**src/rtl/multicycle_control_unit_if.sv**
```systemverilog
// rtl/multicycle_control_unit_if.sv - decode inputs and datapath controls between control unit and CPU datapath
interface multicycle_control_unit_if #(
    parameter int CNT_W = 32
);
    logic [6:0]       op;
    logic [2:0]       funct3;
    logic             funct7b5;
    logic             Zero;
    logic             Sign;
    logic [2:0]       state;
    logic [2:0]       nextState;
    logic             PCWre;
    logic             IRWre;
    logic             InsMemRW;
    logic             RegWre;
    logic             ALUSrcA;
    logic             ALUSrcB;
    logic [2:0]       ALUOp;
    logic [2:0]       ExtSel;
    logic             mRD;
    logic             mWR;
    logic             DBDataSrc;
    logic             WrRegDSrc;
    logic [1:0]       PCSrc;
    logic             halted;
    logic [CNT_W-1:0] instr_count;

    modport master (
        input  op, funct3, funct7b5, Zero, Sign,
        output state, nextState, PCWre, IRWre, InsMemRW, RegWre, ALUSrcA, ALUSrcB,
               ALUOp, ExtSel, mRD, mWR, DBDataSrc, WrRegDSrc, PCSrc, halted, instr_count
    );

    modport slave (
        output op, funct3, funct7b5, Zero, Sign,
        input  state, nextState, PCWre, IRWre, InsMemRW, RegWre, ALUSrcA, ALUSrcB,
               ALUOp, ExtSel, mRD, mWR, DBDataSrc, WrRegDSrc, PCSrc, halted, instr_count
    );
endinterface

```
**src/rtl/multicycle_control_unit.sv**
```systemverilog
// rtl/multicycle_control_unit.sv - IF/ID/EXE/MEM/WB control FSM for the multi-cycle RV32I-subset CPU
module multicycle_control_unit #(
    parameter logic [6:0] HALT_OP = 7'b1111111,
    parameter int         CNT_W   = 32
) (
    input  logic                       CLK,
    input  logic                       Reset,
    multicycle_control_unit_if.master  bus
);
    typedef enum logic [2:0] {
        S_IF     = 3'b000,
        S_ID     = 3'b001,
        S_EXE_LS = 3'b010,
        S_MEM    = 3'b011,
        S_WB_LD  = 3'b100,
        S_EXE_BR = 3'b101,
        S_EXE_AL = 3'b110,
        S_WB_AL  = 3'b111
    } state_t;

    state_t           state, next_state;
    logic             halted;
    logic [CNT_W-1:0] instr_count;

    logic is_r, is_ialu, is_ld, is_st, is_br, is_jal, is_jalr, is_lui, is_halt;
    assign is_r    = (bus.op == 7'b0110011);
    assign is_ialu = (bus.op == 7'b0010011);
    assign is_ld   = (bus.op == 7'b0000011);
    assign is_st   = (bus.op == 7'b0100011);
    assign is_br   = (bus.op == 7'b1100011);
    assign is_jal  = (bus.op == 7'b1101111);
    assign is_jalr = (bus.op == 7'b1100111);
    assign is_lui  = (bus.op == 7'b0110111);
    assign is_halt = (bus.op == HALT_OP);

    logic [2:0] alu_dec, ext_class;
    logic       br_taken;

    always_comb begin
        alu_dec = 3'b000;
        if (is_r || is_ialu) begin
            case (bus.funct3)
                3'b000:  alu_dec = (is_r && bus.funct7b5) ? 3'b001 : 3'b000;
                3'b010,
                3'b011:  alu_dec = 3'b010;
                3'b111:  alu_dec = 3'b011;
                3'b110:  alu_dec = 3'b100;
                3'b100:  alu_dec = 3'b101;
                3'b001:  alu_dec = 3'b110;
                default: alu_dec = 3'b111;
            endcase
        end
    end

    always_comb begin
        ext_class = 3'b000;
        if (is_st)       ext_class = 3'b001;
        else if (is_br)  ext_class = 3'b010;
        else if (is_lui) ext_class = 3'b011;
        else if (is_jal) ext_class = 3'b100;
    end

    always_comb begin
        case (bus.funct3)
            3'b000:  br_taken = bus.Zero;
            3'b001:  br_taken = !bus.Zero;
            3'b100:  br_taken = bus.Sign;
            3'b101:  br_taken = !bus.Sign;
            default: br_taken = 1'b0;
        endcase
    end

    always_comb begin
        next_state    = state;
        bus.PCWre     = 1'b0;
        bus.IRWre     = 1'b0;
        bus.InsMemRW  = 1'b0;
        bus.RegWre    = 1'b0;
        bus.ALUSrcA   = 1'b0;
        bus.ALUSrcB   = 1'b0;
        bus.ALUOp     = 3'b000;
        bus.ExtSel    = (state == S_IF) ? 3'b000 : ext_class;
        bus.mRD       = 1'b0;
        bus.mWR       = 1'b0;
        bus.DBDataSrc = 1'b0;
        bus.WrRegDSrc = 1'b0;
        bus.PCSrc     = 2'b00;
        case (state)
            S_IF: begin
                // a halted CPU parks here with fetch disabled until reset
                if (!halted) begin
                    bus.InsMemRW = 1'b1;
                    bus.IRWre    = 1'b1;
                    next_state   = S_ID;
                end
            end
            S_ID: begin
                if (is_r || is_ialu || is_lui)  next_state = S_EXE_AL;
                else if (is_br)                 next_state = S_EXE_BR;
                else if (is_ld || is_st)        next_state = S_EXE_LS;
                else if (is_jal || is_jalr)     next_state = S_WB_AL;
                else begin
                    next_state = S_IF;
                    bus.PCWre  = !is_halt;
                end
            end
            S_EXE_AL: begin
                bus.ALUSrcB = is_ialu || is_lui;
                bus.ALUSrcA = is_lui;
                bus.ALUOp   = alu_dec;
                next_state  = S_WB_AL;
            end
            S_WB_AL: begin
                bus.RegWre = 1'b1;
                bus.PCWre  = 1'b1;
                next_state = S_IF;
                if (is_jal) begin
                    bus.WrRegDSrc = 1'b1;
                    bus.PCSrc     = 2'b01;
                end else if (is_jalr) begin
                    bus.WrRegDSrc = 1'b1;
                    bus.PCSrc     = 2'b10;
                    bus.ALUSrcB   = 1'b1;
                end else begin
                    // hold the EXE operand selects so the written result stays stable
                    bus.ALUSrcB = is_ialu || is_lui;
                    bus.ALUSrcA = is_lui;
                    bus.ALUOp   = alu_dec;
                end
            end
            S_EXE_LS: begin
                bus.ALUSrcB = 1'b1;
                next_state  = S_MEM;
            end
            S_MEM: begin
                bus.ALUSrcB = 1'b1;
                if (is_ld) begin
                    bus.mRD    = 1'b1;
                    next_state = S_WB_LD;
                end else begin
                    bus.mWR    = is_st;
                    bus.PCWre  = 1'b1;
                    next_state = S_IF;
                end
            end
            S_WB_LD: begin
                bus.DBDataSrc = 1'b1;
                bus.RegWre    = 1'b1;
                bus.PCWre     = 1'b1;
                next_state    = S_IF;
            end
            S_EXE_BR: begin
                bus.ALUOp  = 3'b001;
                bus.PCWre  = 1'b1;
                bus.PCSrc  = br_taken ? 2'b01 : 2'b00;
                next_state = S_IF;
            end
            default: next_state = S_IF;
        endcase
    end

    always_ff @(posedge CLK or negedge Reset) begin
        if (!Reset) begin
            state       <= S_IF;
            halted      <= 1'b0;
            instr_count <= '0;
        end else begin
            state <= next_state;
            if (state == S_ID && is_halt)
                halted <= 1'b1;
            if (bus.PCWre)
                instr_count <= instr_count + 1'b1;
        end
    end

    assign bus.state       = state;
    assign bus.nextState   = next_state;
    assign bus.halted      = halted;
    assign bus.instr_count = instr_count;
endmodule
```
**src/flat_wrapper.sv**
```systemverilog
// flat-port wrapper written by rule: the top's interface ports become plain ports
module multicycle_control_unit_flat 
#(
    parameter logic [6:0] HALT_OP = 7'b1111111,
    parameter int         CNT_W   = 32
)
  (CLK, Reset, bus_op, bus_funct3, bus_funct7b5, bus_Zero, bus_Sign, bus_state, bus_nextState, bus_PCWre, bus_IRWre, bus_InsMemRW, bus_RegWre, bus_ALUSrcA, bus_ALUSrcB, bus_ALUOp, bus_ExtSel, bus_mRD, bus_mWR, bus_DBDataSrc, bus_WrRegDSrc, bus_PCSrc, bus_halted, bus_instr_count);
  multicycle_control_unit_if #(.CNT_W(CNT_W)) bus_i ();
  input  logic CLK;
  input  logic Reset;
  input wire logic [$bits(bus_i.op)-1:0] bus_op;
  input wire logic [$bits(bus_i.funct3)-1:0] bus_funct3;
  input wire logic [$bits(bus_i.funct7b5)-1:0] bus_funct7b5;
  input wire logic [$bits(bus_i.Zero)-1:0] bus_Zero;
  input wire logic [$bits(bus_i.Sign)-1:0] bus_Sign;
  output wire logic [$bits(bus_i.state)-1:0] bus_state;
  output wire logic [$bits(bus_i.nextState)-1:0] bus_nextState;
  output wire logic [$bits(bus_i.PCWre)-1:0] bus_PCWre;
  output wire logic [$bits(bus_i.IRWre)-1:0] bus_IRWre;
  output wire logic [$bits(bus_i.InsMemRW)-1:0] bus_InsMemRW;
  output wire logic [$bits(bus_i.RegWre)-1:0] bus_RegWre;
  output wire logic [$bits(bus_i.ALUSrcA)-1:0] bus_ALUSrcA;
  output wire logic [$bits(bus_i.ALUSrcB)-1:0] bus_ALUSrcB;
  output wire logic [$bits(bus_i.ALUOp)-1:0] bus_ALUOp;
  output wire logic [$bits(bus_i.ExtSel)-1:0] bus_ExtSel;
  output wire logic [$bits(bus_i.mRD)-1:0] bus_mRD;
  output wire logic [$bits(bus_i.mWR)-1:0] bus_mWR;
  output wire logic [$bits(bus_i.DBDataSrc)-1:0] bus_DBDataSrc;
  output wire logic [$bits(bus_i.WrRegDSrc)-1:0] bus_WrRegDSrc;
  output wire logic [$bits(bus_i.PCSrc)-1:0] bus_PCSrc;
  output wire logic [$bits(bus_i.halted)-1:0] bus_halted;
  output wire logic [$bits(bus_i.instr_count)-1:0] bus_instr_count;
  assign bus_i.op = bus_op;
  assign bus_i.funct3 = bus_funct3;
  assign bus_i.funct7b5 = bus_funct7b5;
  assign bus_i.Zero = bus_Zero;
  assign bus_i.Sign = bus_Sign;
  assign bus_state = bus_i.state;
  assign bus_nextState = bus_i.nextState;
  assign bus_PCWre = bus_i.PCWre;
  assign bus_IRWre = bus_i.IRWre;
  assign bus_InsMemRW = bus_i.InsMemRW;
  assign bus_RegWre = bus_i.RegWre;
  assign bus_ALUSrcA = bus_i.ALUSrcA;
  assign bus_ALUSrcB = bus_i.ALUSrcB;
  assign bus_ALUOp = bus_i.ALUOp;
  assign bus_ExtSel = bus_i.ExtSel;
  assign bus_mRD = bus_i.mRD;
  assign bus_mWR = bus_i.mWR;
  assign bus_DBDataSrc = bus_i.DBDataSrc;
  assign bus_WrRegDSrc = bus_i.WrRegDSrc;
  assign bus_PCSrc = bus_i.PCSrc;
  assign bus_halted = bus_i.halted;
  assign bus_instr_count = bus_i.instr_count;
  multicycle_control_unit #(.HALT_OP(HALT_OP), .CNT_W(CNT_W)) u_core (.CLK(CLK), .Reset(Reset), .bus(bus_i));
endmodule
```
**config.mk**
```make
export PLATFORM = ihp-sg13g2
export DESIGN_NAME = multicycle_control_unit_flat
export DESIGN_NICKNAME = d
export VERILOG_FILES = /design/src/rtl/multicycle_control_unit_if.sv /design/src/rtl/multicycle_control_unit.sv /design/src/flat_wrapper.sv
export SDC_FILE = /design/constraint.sdc
export NUM_CORES = 1
export LEC_CHECK = 0
export BUFFER_PORTS_ARGS = -buffer_cell sg13g2_buf_4
export CAP_MARGIN = 40
export CORE_UTILIZATION = 40
export CTS_CLUSTER_DIAMETER = 60
export CTS_CLUSTER_SIZE = 6
export DETAILED_ROUTE_END_ITERATION = 16
export GPL_TIMING_DRIVEN = 1
export PLACE_DENSITY = 0.71
export SKIP_CTS_REPAIR_TIMING = 1
export SLEW_MARGIN = 20
export SYNTH_ARGS = -nofsm -noshare
export SYNTH_HDL_FRONTEND = slang
export SYNTH_SLANG_ARGS = --single-unit
export TNS_END_PERCENT = 50
```
**constraint.sdc**
```tcl
create_clock -name CLK -period 2.9 [get_ports CLK]
set_input_delay 0.435 -clock CLK [delete_from_list [all_inputs] [get_ports CLK]]
set_output_delay 0.435 -clock CLK [all_outputs]
set_load 0.05 [all_outputs]
```
Word level (Yosys, flattened, before mapping)
Cells that the tools add are included.

Bits in registers: 36. Latch bits: 0. Memory bits (writable): 0. Memory bits (read-only): 0. Logic and storage cells: 89. Memories: 0.

Add/subtract/negate cells: 1. Multiply operators: 0. Div/mod/pow operators: 0. Magnitude comparators: 0. Equality and inequality tests: 23. Shifts and indexed selects: 0. Muxes and demuxes: 46. Bitwise logic cells: 0. Reduce and logical (&&, ||, !) cells: 16.

Operator list (count): two-way mux 3 bit (14); one-hot mux 3 bit (6 select lines) (2); adder 32 x 1 -> 32 bit (second input constant) (1); equality test 7 bit (second input constant) (4); equality test 3 bit (second input constant) (8); two-way mux 1 bit (22); equality test 7 x 6 -> 1 bit (second input constant) (3); equality test 3 x 2 -> 1 bit (second input constant) (4); one-hot mux 3 bit (3 select lines) (1); equality test 7 x 2 -> 1 bit (second input constant) (1); equality test 7 x 5 -> 1 bit (second input constant) (1); equality test 3 x 1 -> 1 bit (second input constant) (2); logical NOT 3 bit (2); one-hot mux 1 bit (3 select lines) (2); OR reduction 2 bit (3); logical OR 1 bit (5); two-way mux 2 bit (2); one-hot mux 1 bit (4 select lines) (1); one-hot mux 2 bit (2 select lines) (1); logical NOT 1 bit (3); OR reduction 3 bit (1); logical AND 1 bit (2); one-hot mux 1 bit (2 select lines) (1).

Logic depth before layout (Yosys ltp)
Gate-level depths: netlist of run 1.

Depth in word-level cells: 8. Mapped depth: 8.

Worst setup path before layout of run 1
No wires, ideal clock.

Path type: in2out. From: input bus_op[1]. To: output bus_ALUSrcB. Arrival: 2128 ps. Required time: 2465 ps. Slack: 337 ps. Stages on the path: 5. Path buffers: 0. Cells stage by stage: and2_1 > nand3_1 > nor4_1 > a221oi_1 > nor2_1.

Cells in the longest elaborated chain, start to end: 5.

Ends and longest elaborated chain: start, declared (RTL line flat_wrapper.sv:11) `input wire logic [$bits(bus_i.op)-1:0] bus_op;`; equality test 7 x 5 -> 1 bit or equality test 7 x 6 -> 1 bit (tied branches) (RTL line multicycle_control_unit.sv:27, multicycle_control_unit.sv:33); logical OR 1 bit (RTL line multicycle_control_unit.sv:108, multicycle_control_unit.sv:126); two-way mux 1 bit (RTL line multicycle_control_unit.sv:120) `end else if (is_jalr) begin`; two-way mux 1 bit (RTL line multicycle_control_unit.sv:117) `if (is_jal) begin`; one-hot mux 1 bit (3 select lines) * (RTL line multicycle_control_unit.sv:88) `case (state)`; end, declared (RTL line flat_wrapper.sv:23) `output wire logic [$bits(bus_i.ALUSrcB)-1:0] bus_ALUSrcB;`.

Mark *: on every way between the ends. The rest lies on a longest branch, timed or not.

Worst setup path after layout of run 1
Ends and elaborated chain as after synthesis.

==> results of run 1 <==
critical path, delay by kind of cell:
family,cells,cell delay [ns]
and+or+nand+nor,4,0.77
buffers and inverters,2,0.22
AOI/OAI and AO/OA,1,0.18
area by class of cell:
class                   count  area [um^2]  share of cell area
flip-flops and latches     36         1760               0.334
inverters                  11         59.9              0.0113
multi-input cells         197         2090               0.395
clock inverters             4         21.8             0.00412
clock buffers               9          131              0.0247
repair buffers             97         1220               0.231
sequential cells by signal (all words and copies together), names as in the netlist:
| register | count |
|---|---|
| u_core.bus.halted | 1 |
| u_core.bus.instr_count | 32 |
| u_core.bus.state | 3 |
stage by stage:
stage	instances	total power, W	utilization
CTS	354	0.00210	0.536
finish	354	0.00209	0.536
detailed placement	341	0.00186	0.521
global placement	341	0.00185	0.521
floorplan	263	0.00153	-
global route	354	0.00220	0.536
worst paths after layout:
kind / start / endpoint / slack [ns]
setup reg to reg: u_core.bus.state[0]$_DFF_PN0_ / u_core.bus.instr_count[18]$_DFFE_PN0P_ / 1.17
setup / recovery: bus_op[1] / bus_ALUSrcB / 0.87
hold reg to reg: u_core.bus.instr_count[31]$_DFFE_PN0P_ / u_core.bus.instr_count[31]$_DFFE_PN0P_ / 0.28
max in group asynchronous: Reset / u_core.bus.instr_count[18]$_DFFE_PN0P_ / 1.83
hold / removal: u_core.bus.instr_count[31]$_DFFE_PN0P_ / u_core.bus.instr_count[31]$_DFFE_PN0P_ / 0.28
min in group asynchronous: Reset / u_core.bus.instr_count[16]$_DFFE_PN0P_ / 0.41
power breakdown:
group	internal (W)	switching [W]	total, W
clock network	0.000118	0.000119	0.000237
logic	0.000318	0.000574	0.000893
registers	0.000847	0.000111	0.000958
total	0.00128	0.000804	0.00209
routing by layer:
metal / share of wire / up-vias / routed length (um) / global-route usage
Metal5: 0 / - / 0 / 0
Metal4: 0.023 / 0 / 206 / 0
Metal3: 0.45 / 50 / 4060 / 0.108
Metal2: 0.52 / 1008 / 4670 / 0.175
Metal1: - / 1138 / - / -
cell usage in the layout, fill, tap and decap left out:
master / instances
buf_4: 80
xor2_1: 30
buf_1: 26
and4_1: 3
or2_1: 2
o21ai_1: 5
a21o_1: 3
mux2_1: 2
nor4_1: 6
a22oi_1: 3
nand3b_1: 1
or3_1: 2
and3_1: 3
inv_1: 15
a21oi_1: 35
xnor2_1: 6
nand4_1: 23
nor2_1: 14
nand2_1: 16
nor4_2: 2
nand3_1: 12
and2_1: 12
dfrbpq_1: 36
nor2b_1: 2
or4_1: 1
nand2b_1: 2
a221oi_1: 1
nor3_1: 11
logic make-up (layout without fill, tap and decap cells):
logic type / after synthesis / in the layout / share of synthesized area
flops: 36 / 36 / 0.432
mux: 2 / 2 / 0.00889
xor+xnor: 36 / 36 / 0.128
buf+inv: 30 / 121 / 0.0556
simple gates: 112 / 112 / 0.265
compound gates: 47 / 47 / 0.110
==> impl_metrics.env, run 1 <==
export IMPL_skew_ns=0.00462
export IMPL_die_w_um=136
export IMPL_ant_nets=0
export IMPL_reg2reg_depth=9
export IMPL_drv_fanout=0
export IMPL_insertedDiodeCount=0
export IMPL_clkTransAtPathRegs_ns=0.04
export IMPL_first_pass_iters=4
export IMPL_coreArea_um2=9860
export IMPL_via_per_inst=6.20
export IMPL_grt_max_degree=9
export IMPL_syn_num_nets=278
export IMPL_crit_fanout=4
export IMPL_status="complete, no violations"
export IMPL_hold_class="reg2reg"
export IMPL_setup_tns_ns=0
export IMPL_synth_top_area_cell="dfrbpq_1"
export IMPL_grt_total_usage=0.0688
export IMPL_wire_per_inst_um=25.2
export IMPL_p_leak_nw=317
export IMPL_rows=26
export IMPL_synth_seq_area_share=0.432
export IMPL_arrival_ns=1.60
export IMPL_fin_hold_ws_ns=0.281
export IMPL_path_class="in2out"
export IMPL_placed_area_um2=5130
export IMPL_ys_top_cells_by_area="dfrbpq_1 43%, xor2_1 11%, a21oi_1 7.8%"
export IMPL_cts_tree="done"
export IMPL_synth_flop_cell="dfrbpq_1"
export IMPL_max_cap_viol_count=0
export IMPL_insertion_delay_ns=0.22
export IMPL_wl_mm=8.93
export IMPL_final_min_clock_period_ns=2.03
export IMPL_post_route_worst_setup_slack_ns=0.870
export IMPL_root_buffer="buf_4"
export IMPL_end_kind="output port"
export IMPL_slew_headroom=0.846
export IMPL_overflow=0
export IMPL_yosysMostFrequentCell="dfrbpq_1"
export IMPL_dp_hpwl_mm=7.27
export IMPL_grt_pass1_vias=2239
export IMPL_nets=367
export IMPL_cp_slowest_stage_delay_ns=0.35
export IMPL_area_growth_syn_to_layout_pct=29.5
export IMPL_holdPathStages=1
export IMPL_start_util=0.414
export IMPL_rsz0062_at_grt="no"
export IMPL_port_buffers=71
export IMPL_pre_cts_slack_ns=0.840
export IMPL_grt_first_pass_wirelength_mm=14.3
export IMPL_yosysWarnings=1
export IMPL_worstPathCellList="buf_4, and2_1, nand3_1, nor4_1, a221oi_1, nor2_1, buf_4"
export IMPL_clk_path_buf_depth=2
export IMPL_antenna_found_initial=0
export IMPL_post_synth_num_cell_types=29
export IMPL_place_congestion=0.505
export IMPL_ios=72
export IMPL_nWellTaps=0
export IMPL_max_slew_worst_pin_slew_ns=0.387
export IMPL_drc=0
export IMPL_fin_crit_sh=0.700
export IMPL_ys_seq_elements=36
export IMPL_drt_iter0_markers=101
export IMPL_finalSetupViolations=0
export IMPL_fin_area_um2=5290
export IMPL_die_area_um2=18500
export IMPL_vias=2196
export IMPL_synthesis_area_um2=4080
export IMPL_peakVddDrop_mv=4.18
export IMPL_cp_common_cell="buf_4"
export IMPL_required_ns=2.47
export IMPL_synthCells=263
export IMPL_cts_max_level=3
export IMPL_ys_top_cells_by_count="36 x dfrbpq_1, 35 x a21oi_1, 30 x xor2_1, 23 x nand4_1, 16 x nand2_1"
export IMPL_fmax_mhz=493
export IMPL_cpMaxStageDelayCell="nor4_1"
export IMPL_slew_violations=0
export IMPL_die_h_um=136
export IMPL_powerDensity_nw_per_um2=395
export IMPL_start_kind="input port"
export IMPL_numCtsBuffers=9
export IMPL_postSynthAreaPerCell_um2=15.5
export IMPL_final_hold_viol_count=0
export IMPL_fillers=574
export IMPL_synth_top_area_frac=0.432
export IMPL_drive_gt1_frac=0.232
export IMPL_cts_sinks=36
Power figures use the tool's default switching activity.
==> run 2, diff against run 1 <==
--- a/config.mk
+++ b/config.mk
@@ -12,7 +12,7 @@
 export CTS_CLUSTER_SIZE = 6
 export DETAILED_ROUTE_END_ITERATION = 16
 export GPL_TIMING_DRIVEN = 1
-export PLACE_DENSITY = 0.71
+export PLACE_DENSITY = 0.73
 export SKIP_CTS_REPAIR_TIMING = 1
 export SLEW_MARGIN = 20
 export SYNTH_ARGS = -nofsm -noshare
==> constraint.sdc (replaced) <==
create_clock -name CLK -period 1.8 [get_ports CLK]
set_input_delay 0.27 -clock CLK [delete_from_list [all_inputs] [get_ports CLK]]
set_output_delay 0.27 -clock CLK [all_outputs]
set_load 0.05 [all_outputs]
==> run 2 against run 1 <==
Global-route usage rose by 0.17 points. Core utilization rose by 0.33 points. Register-to-register slack worse by 0.81 ns. Highest routed layer is now Metal5.
==> impl_metrics.env, run 2 (same netlist as run 1, synthesis figures left out) <==
export IMPL_antenna_found_initial=0
export IMPL_coreArea_um2=9860
export IMPL_drt_iter0_markers=151
export IMPL_p_sw_frac=0.386
export IMPL_largest_reg_flops=32
export IMPL_pre_cts_slack_ns=0.242
export IMPL_p_leak_nw=312
export IMPL_worstPathCellList="buf_1, nand3_1, nor4_2, a221oi_1, nor2_1, buf_4"
export IMPL_vias=2209
export IMPL_grt_max_degree=9
export IMPL_place_congestion=0.503
export IMPL_pwr_share_clk=0.111
export IMPL_rrSetupSlack_ns=0.36
export IMPL_clkTransAtPathRegs_ns=0.05
export IMPL_slew_headroom=0.855
export IMPL_cts_tree="done"
export IMPL_clk_path_buf_depth=2
export IMPL_die_w_um=136
export IMPL_worst_path_stages=6
export IMPL_via_per_inst=6.22
export IMPL_largest_registers="u_core.bus.instr_count: 32 flops, u_core.bus.state: 3 flops, u_core.bus.halted: 1 flops"
export IMPL_crit_buf_inv=2
export IMPL_area_growth_syn_to_layout_pct=30.3
export IMPL_path_class="reg2out"
export IMPL_powerDensity_nw_per_um2=637
export IMPL_layout_commonest_cell="buf_4"
export IMPL_cts_max_level=3
export IMPL_ios=72
export IMPL_root_buffer="buf_4"
export IMPL_post_route_worst_setup_slack_ns=0.116
export IMPL_drv_fanout=0
export IMPL_cts_sinks=36
export IMPL_hold_class="in2async"
export IMPL_crit_path_start="u_core.bus.state[2]$_DFF_PN0_"
export IMPL_finalSetupViolations=0
export IMPL_slew_violations=0
export IMPL_max_cap_viol_count=0
export IMPL_power_w=0.00339
export IMPL_r2r_end="u_core.bus.instr_count[20]$_DFFE_PN0P_"
export IMPL_ant_nets=0
export IMPL_wl_mm=9.04
export IMPL_drc=0
export IMPL_cp_top_family="simple AND/OR/NAND/NOR gates"
export IMPL_fin_hold_ws_ns=0.239
export IMPL_grt_pass1_vias=2282
export IMPL_regMostFlops="u_core.bus.instr_count"
export IMPL_dp_hpwl_mm=7.24
export IMPL_arrival_ns=1.41
export IMPL_internal_power_w=0.00208
export IMPL_end_kind="output port"
export IMPL_start_util=0.414
export IMPL_final_hold_viol_count=0
export IMPL_insertion_delay_ns=0.23
export IMPL_grt_total_usage=0.0706
export IMPL_wire_per_inst_um=25.5
export IMPL_fillers=584
export IMPL_power_switching_w=0.00131
export IMPL_layout_common_cells="80 x buf_4, 36 x dfrbpq_1, 35 x a21oi_1"
export IMPL_combPwrFrac=0.430
export IMPL_status="complete, no violations"
export IMPL_peakVddDrop_mv=6.00
export IMPL_crit_fanout=5
export IMPL_fin_crit_sh=0.936
export IMPL_nWellTaps=0
export IMPL_die_area_um2=18500
export IMPL_seqPwrFrac=0.459
export IMPL_cpMaxStageDelayCell="dfrbpq_1"
export IMPL_port_buffers=71
export IMPL_rsz0062_at_grt="no"
export IMPL_required_ns=1.53
export IMPL_insertedDiodeCount=0
export IMPL_grt_first_pass_wirelength_mm=14.7
export IMPL_max_slew_worst_pin_slew_ns=0.363
export IMPL_rows=26
export IMPL_reg2reg_depth=5
export IMPL_final_min_clock_period_ns=1.68
export IMPL_overflow=0
export IMPL_drive_gt1_frac=0.248
export IMPL_cp_slowest_stage_delay_ns=0.24
export IMPL_die_h_um=136
export IMPL_first_pass_iters=4
export IMPL_numCtsBuffers=9
export IMPL_skew_ns=0.00771
export IMPL_endpoint="bus_ALUSrcB"
export IMPL_start_kind="register"
export IMPL_fmax_mhz=594
export IMPL_rr_startpoint="u_core.bus.instr_count[6]$_DFFE_PN0P_"
export IMPL_nets=368
[run 2: cell count changes in the layout (fill, tap and decap cells not counted)]
cell	previous run	this run
buf_2	0	4
nor3_1	11	10
nor3_2	0	1
buf_1	26	23
nor4_1	6	5
nor4_2	2	3
[run 2: routing by layer]
| metal | routed length [um] | track usage | vias to the layer above |
|---|---|---|---|
| Metal2 | 4720 | 0.173 | 1015 |
| Metal3 | 4080 | 0.113 | 54 |
| Metal5 | 5 | 0 | - |
| Metal1 | - | - | 1138 |
| Metal4 | 230 | 0.00331 | 2 |
[run 2: per-stage QoR]
stage	instance area [um^2]	TNS (ns)	utilization	std cells
final	5320	0	0.539	355
after global routing	5320	0	0.539	355
after CTS	5320	0	0.539	355
after detailed placement	5170	0	0.524	342
after global placement	5170	0	0.524	342
after floorplan	4100	-0.117	-	263
[run 2: worst min-delay path by stage]
stage | from | end
finish | Reset | u_core.bus.instr_count[15]$_DFFE_PN0P_
global route | Reset | u_core.bus.instr_count[15]$_DFFE_PN0P_
CTS | Reset | u_core.bus.instr_count[15]$_DFFE_PN0P_
detailed placement | u_core.bus.instr_count[12]$_DFFE_PN0P_ | u_core.bus.instr_count[12]$_DFFE_PN0P_
global placement | u_core.bus.instr_count[12]$_DFFE_PN0P_ | u_core.bus.instr_count[12]$_DFFE_PN0P_
floorplan | Reset | u_core.bus.halted$_DFFE_PN0P_
[run 2: layout make-up]
type	count	area [um^2]	area share
multi-input cells	197	2110	0.396
flip-flops and latches	36	1760	0.332
repair buffers	98	1230	0.232
clock buffers	9	131	0.0246
inverters	11	59.9	0.0113
clock inverters	4	21.8	0.00409
[run 2: power by group through the flow]
stage | Sequential [W] | Clock [W] | Combinational, W
final | 0.00155 | 0.000377 | 0.00145
after detailed placement | 0.00157 | 0 | 0.00145
after floorplan | 0.00188 | 0 | 0.000593
after global placement | 0.00156 | 0 | 0.00144
after CTS | 0.00156 | 0.000386 | 0.00146
after global routing | 0.00159 | 0.000423 | 0.00156
==> run 3, diff against run 2 <==
--- a/config.mk
+++ b/config.mk
@@ -5,14 +5,16 @@
 export SDC_FILE = /design/constraint.sdc
 export NUM_CORES = 1
 export LEC_CHECK = 0
-export BUFFER_PORTS_ARGS = -buffer_cell sg13g2_buf_4
 export CAP_MARGIN = 40
+export CELL_PAD_IN_SITES_DETAIL_PLACEMENT = 1
+export CELL_PAD_IN_SITES_GLOBAL_PLACEMENT = 1
 export CORE_UTILIZATION = 40
 export CTS_CLUSTER_DIAMETER = 60
 export CTS_CLUSTER_SIZE = 6
 export DETAILED_ROUTE_END_ITERATION = 16
+export DONT_BUFFER_PORTS = 1
 export GPL_TIMING_DRIVEN = 1
-export PLACE_DENSITY = 0.73
+export PLACE_DENSITY = 0.79
 export SKIP_CTS_REPAIR_TIMING = 1
 export SLEW_MARGIN = 20
 export SYNTH_ARGS = -nofsm -noshare
==> run 3 against run 2 <==
Clock skew is 0.0024 ns lower. Die area stayed put. Non-clock buffer count is 38 lower. Fmax is 1.4% higher. Worst hold slack worse by 0.096 ns. Sequential cell count stayed put. Cell area is 14% lower. Total power is 6.7% lower. Critical path depth stayed put. Largest cell class unchanged.
==> impl_metrics.env, run 3 (same netlist as run 1, synthesis figures left out) <==
export IMPL_status="complete, no violations"
export IMPL_vias=2095
export IMPL_power_switching_w=0.00129
export IMPL_root_buffer="buf_4"
export IMPL_largest_registers="u_core.bus.instr_count: 32 flops, u_core.bus.state: 3 flops, u_core.bus.halted: 1 flops"
export IMPL_regMostFlops="u_core.bus.instr_count"
export IMPL_path_class="reg2out"
export IMPL_nets=330
export IMPL_combPwrFrac=0.399
export IMPL_setup_tns_ns=0
export IMPL_internal_power_w=0.00187
export IMPL_drc=0
export IMPL_max_slew_worst_pin_slew_ns=0.421
export IMPL_cts_sinks=36
export IMPL_wl_mm=9.76
export IMPL_ant_nets=0
export IMPL_die_h_um=136
export IMPL_hold_class="in2async"
export IMPL_layout_commonest_cell="buf_1"
export IMPL_fin_util=0.465
export IMPL_fillers=700
export IMPL_via_per_inst=6.61
export IMPL_place_congestion=0.523
export IMPL_grt_total_usage=0.0731
export IMPL_p_leak_nw=320
export IMPL_final_hold_viol_count=0
export IMPL_port_buffers=0
export IMPL_layout_common_cells="53 x buf_1, 36 x dfrbpq_1, 35 x a21oi_1"
export IMPL_die_w_um=136
export IMPL_seqPwrFrac=0.482
export IMPL_cts_tree="done"
export IMPL_grt_first_pass_wirelength_mm=15.1
export IMPL_peakVddDrop_mv=5.10
export IMPL_die_area_um2=18500
export IMPL_power_w=0.00316
export IMPL_nWellTaps=0
export IMPL_numCtsBuffers=9
export IMPL_finalNonFillerCells=317
export IMPL_p_sw_frac=0.407
export IMPL_area_growth_syn_to_layout_pct=12.4
export IMPL_finalSetupViolations=0
export IMPL_placed_area_um2=4410
export IMPL_first_pass_iters=4
export IMPL_rrSetupSlack_ns=0.34
export IMPL_slew_headroom=0.832
export IMPL_drt_iter0_markers=117
export IMPL_slew_violations=0
export IMPL_start_kind="register"
export IMPL_end_kind="output port"
export IMPL_cts_max_level=3
export IMPL_wire_per_inst_um=30.8
export IMPL_start_util=0.414
export IMPL_insertion_delay_ns=0.23
export IMPL_ios=72
export IMPL_overflow=0
export IMPL_coreArea_um2=9860
export IMPL_clk_path_buf_depth=2
export IMPL_drive_gt1_frac=0.0662
export IMPL_grt_max_degree=37
export IMPL_final_min_clock_period_ns=1.66
export IMPL_dp_hpwl_mm=7.73
export IMPL_drv_fanout=0
export IMPL_max_cap_viol_count=0
export IMPL_insertedDiodeCount=0
export IMPL_fmax_mhz=602
export IMPL_reg2reg_depth=7
export IMPL_skew_ns=0.00527
export IMPL_clkTransAtPathRegs_ns=0.04
export IMPL_grt_pass1_vias=2212
export IMPL_largest_reg_flops=32
export IMPL_powerDensity_nw_per_um2=689
export IMPL_fin_area_um2=4580
export IMPL_fin_crit_sh=0.923
export IMPL_crit_fanout=6
export IMPL_required_ns=1.53
export IMPL_dp_cells=301
export IMPL_r2r_end="u_core.bus.instr_count[14]$_DFFE_PN0P_"
export IMPL_rows=26
export IMPL_arrival_ns=1.39
export IMPL_pwr_share_clk=0.120
export IMPL_antenna_found_initial=0
export IMPL_rr_startpoint="u_core.bus.state[2]$_DFF_PN0_"
run 3: worst max path at each step:
stage | startpoint | to | slack (ns) | cells past startpoint
5_1_grt | u_core.bus.state[1]$_DFF_PN0_ | bus_PCSrc[0] | -0.02 | 6
2_1_floorplan | u_core.bus.state[1]$_DFF_PN0_ | bus_ALUSrcB | -0.12 | 5
3_5_place_dp | bus_op[1] | bus_ALUSrcB | 0.35 | 6
4_1_cts | u_core.bus.state[2]$_DFF_PN0_ | bus_ExtSel[0] | 0.13 | 5
6_report | u_core.bus.state[1]$_DFF_PN0_ | bus_PCSrc[0] | 0.14 | 6
3_3_place_gp | bus_op[3] | bus_ALUOp[0] | 0.40 | 5
run 3: critical path: stages (launching register included):
cell      delay [ns]
dfrbpq_1        0.23
buf_1           0.14
nand3_1         0.18
nor4_2          0.26
buf_1           0.14
a21o_1          0.13
buf_8           0.09
run 3: per-layer routing:
metal,up-vias,wire length (um),global-route usage
Metal1,1063,-,-
Metal5,-,5,0
Metal2,980,5400,0.185
Metal3,50,4160,0.115
Metal4,2,194,0
run 3: cell type report:
type / count / area (um^2) / area share
flip-flops and latches: 36 / 1760 / 0.385
multi-input cells: 197 / 2110 / 0.461
repair buffers: 60 / 497 / 0.108
clock inverters: 4 / 21.8 / 0.00475
inverters: 11 / 59.9 / 0.0131
clock buffers: 9 / 131 / 0.0285
run 3: per-stage QoR:
stage | hold slack (ns) | setup slack, ns
5_1_grt | 0.126 | -0.0218
4_1_cts | 0.150 | 0.131
2_1_floorplan | 0.367 | -0.117
3_5_place_dp | 0.295 | 0.345
6_report | 0.143 | 0.139
3_3_place_gp | 0.293 | 0.397
run 3: power by group through the flow:
| stage | registers (W) | logic [W] | clock network [W] |
|---|---|---|---|
| final | 0.00152 | 0.00126 | 0.000379 |
| after global routing | 0.00155 | 0.00135 | 0.000428 |
| after CTS | 0.00152 | 0.00126 | 0.000389 |
| after detailed placement | 0.00153 | 0.00126 | 0 |
| after global placement | 0.00153 | 0.00122 | 0 |
| after floorplan | 0.00188 | 0.000593 | 0 |
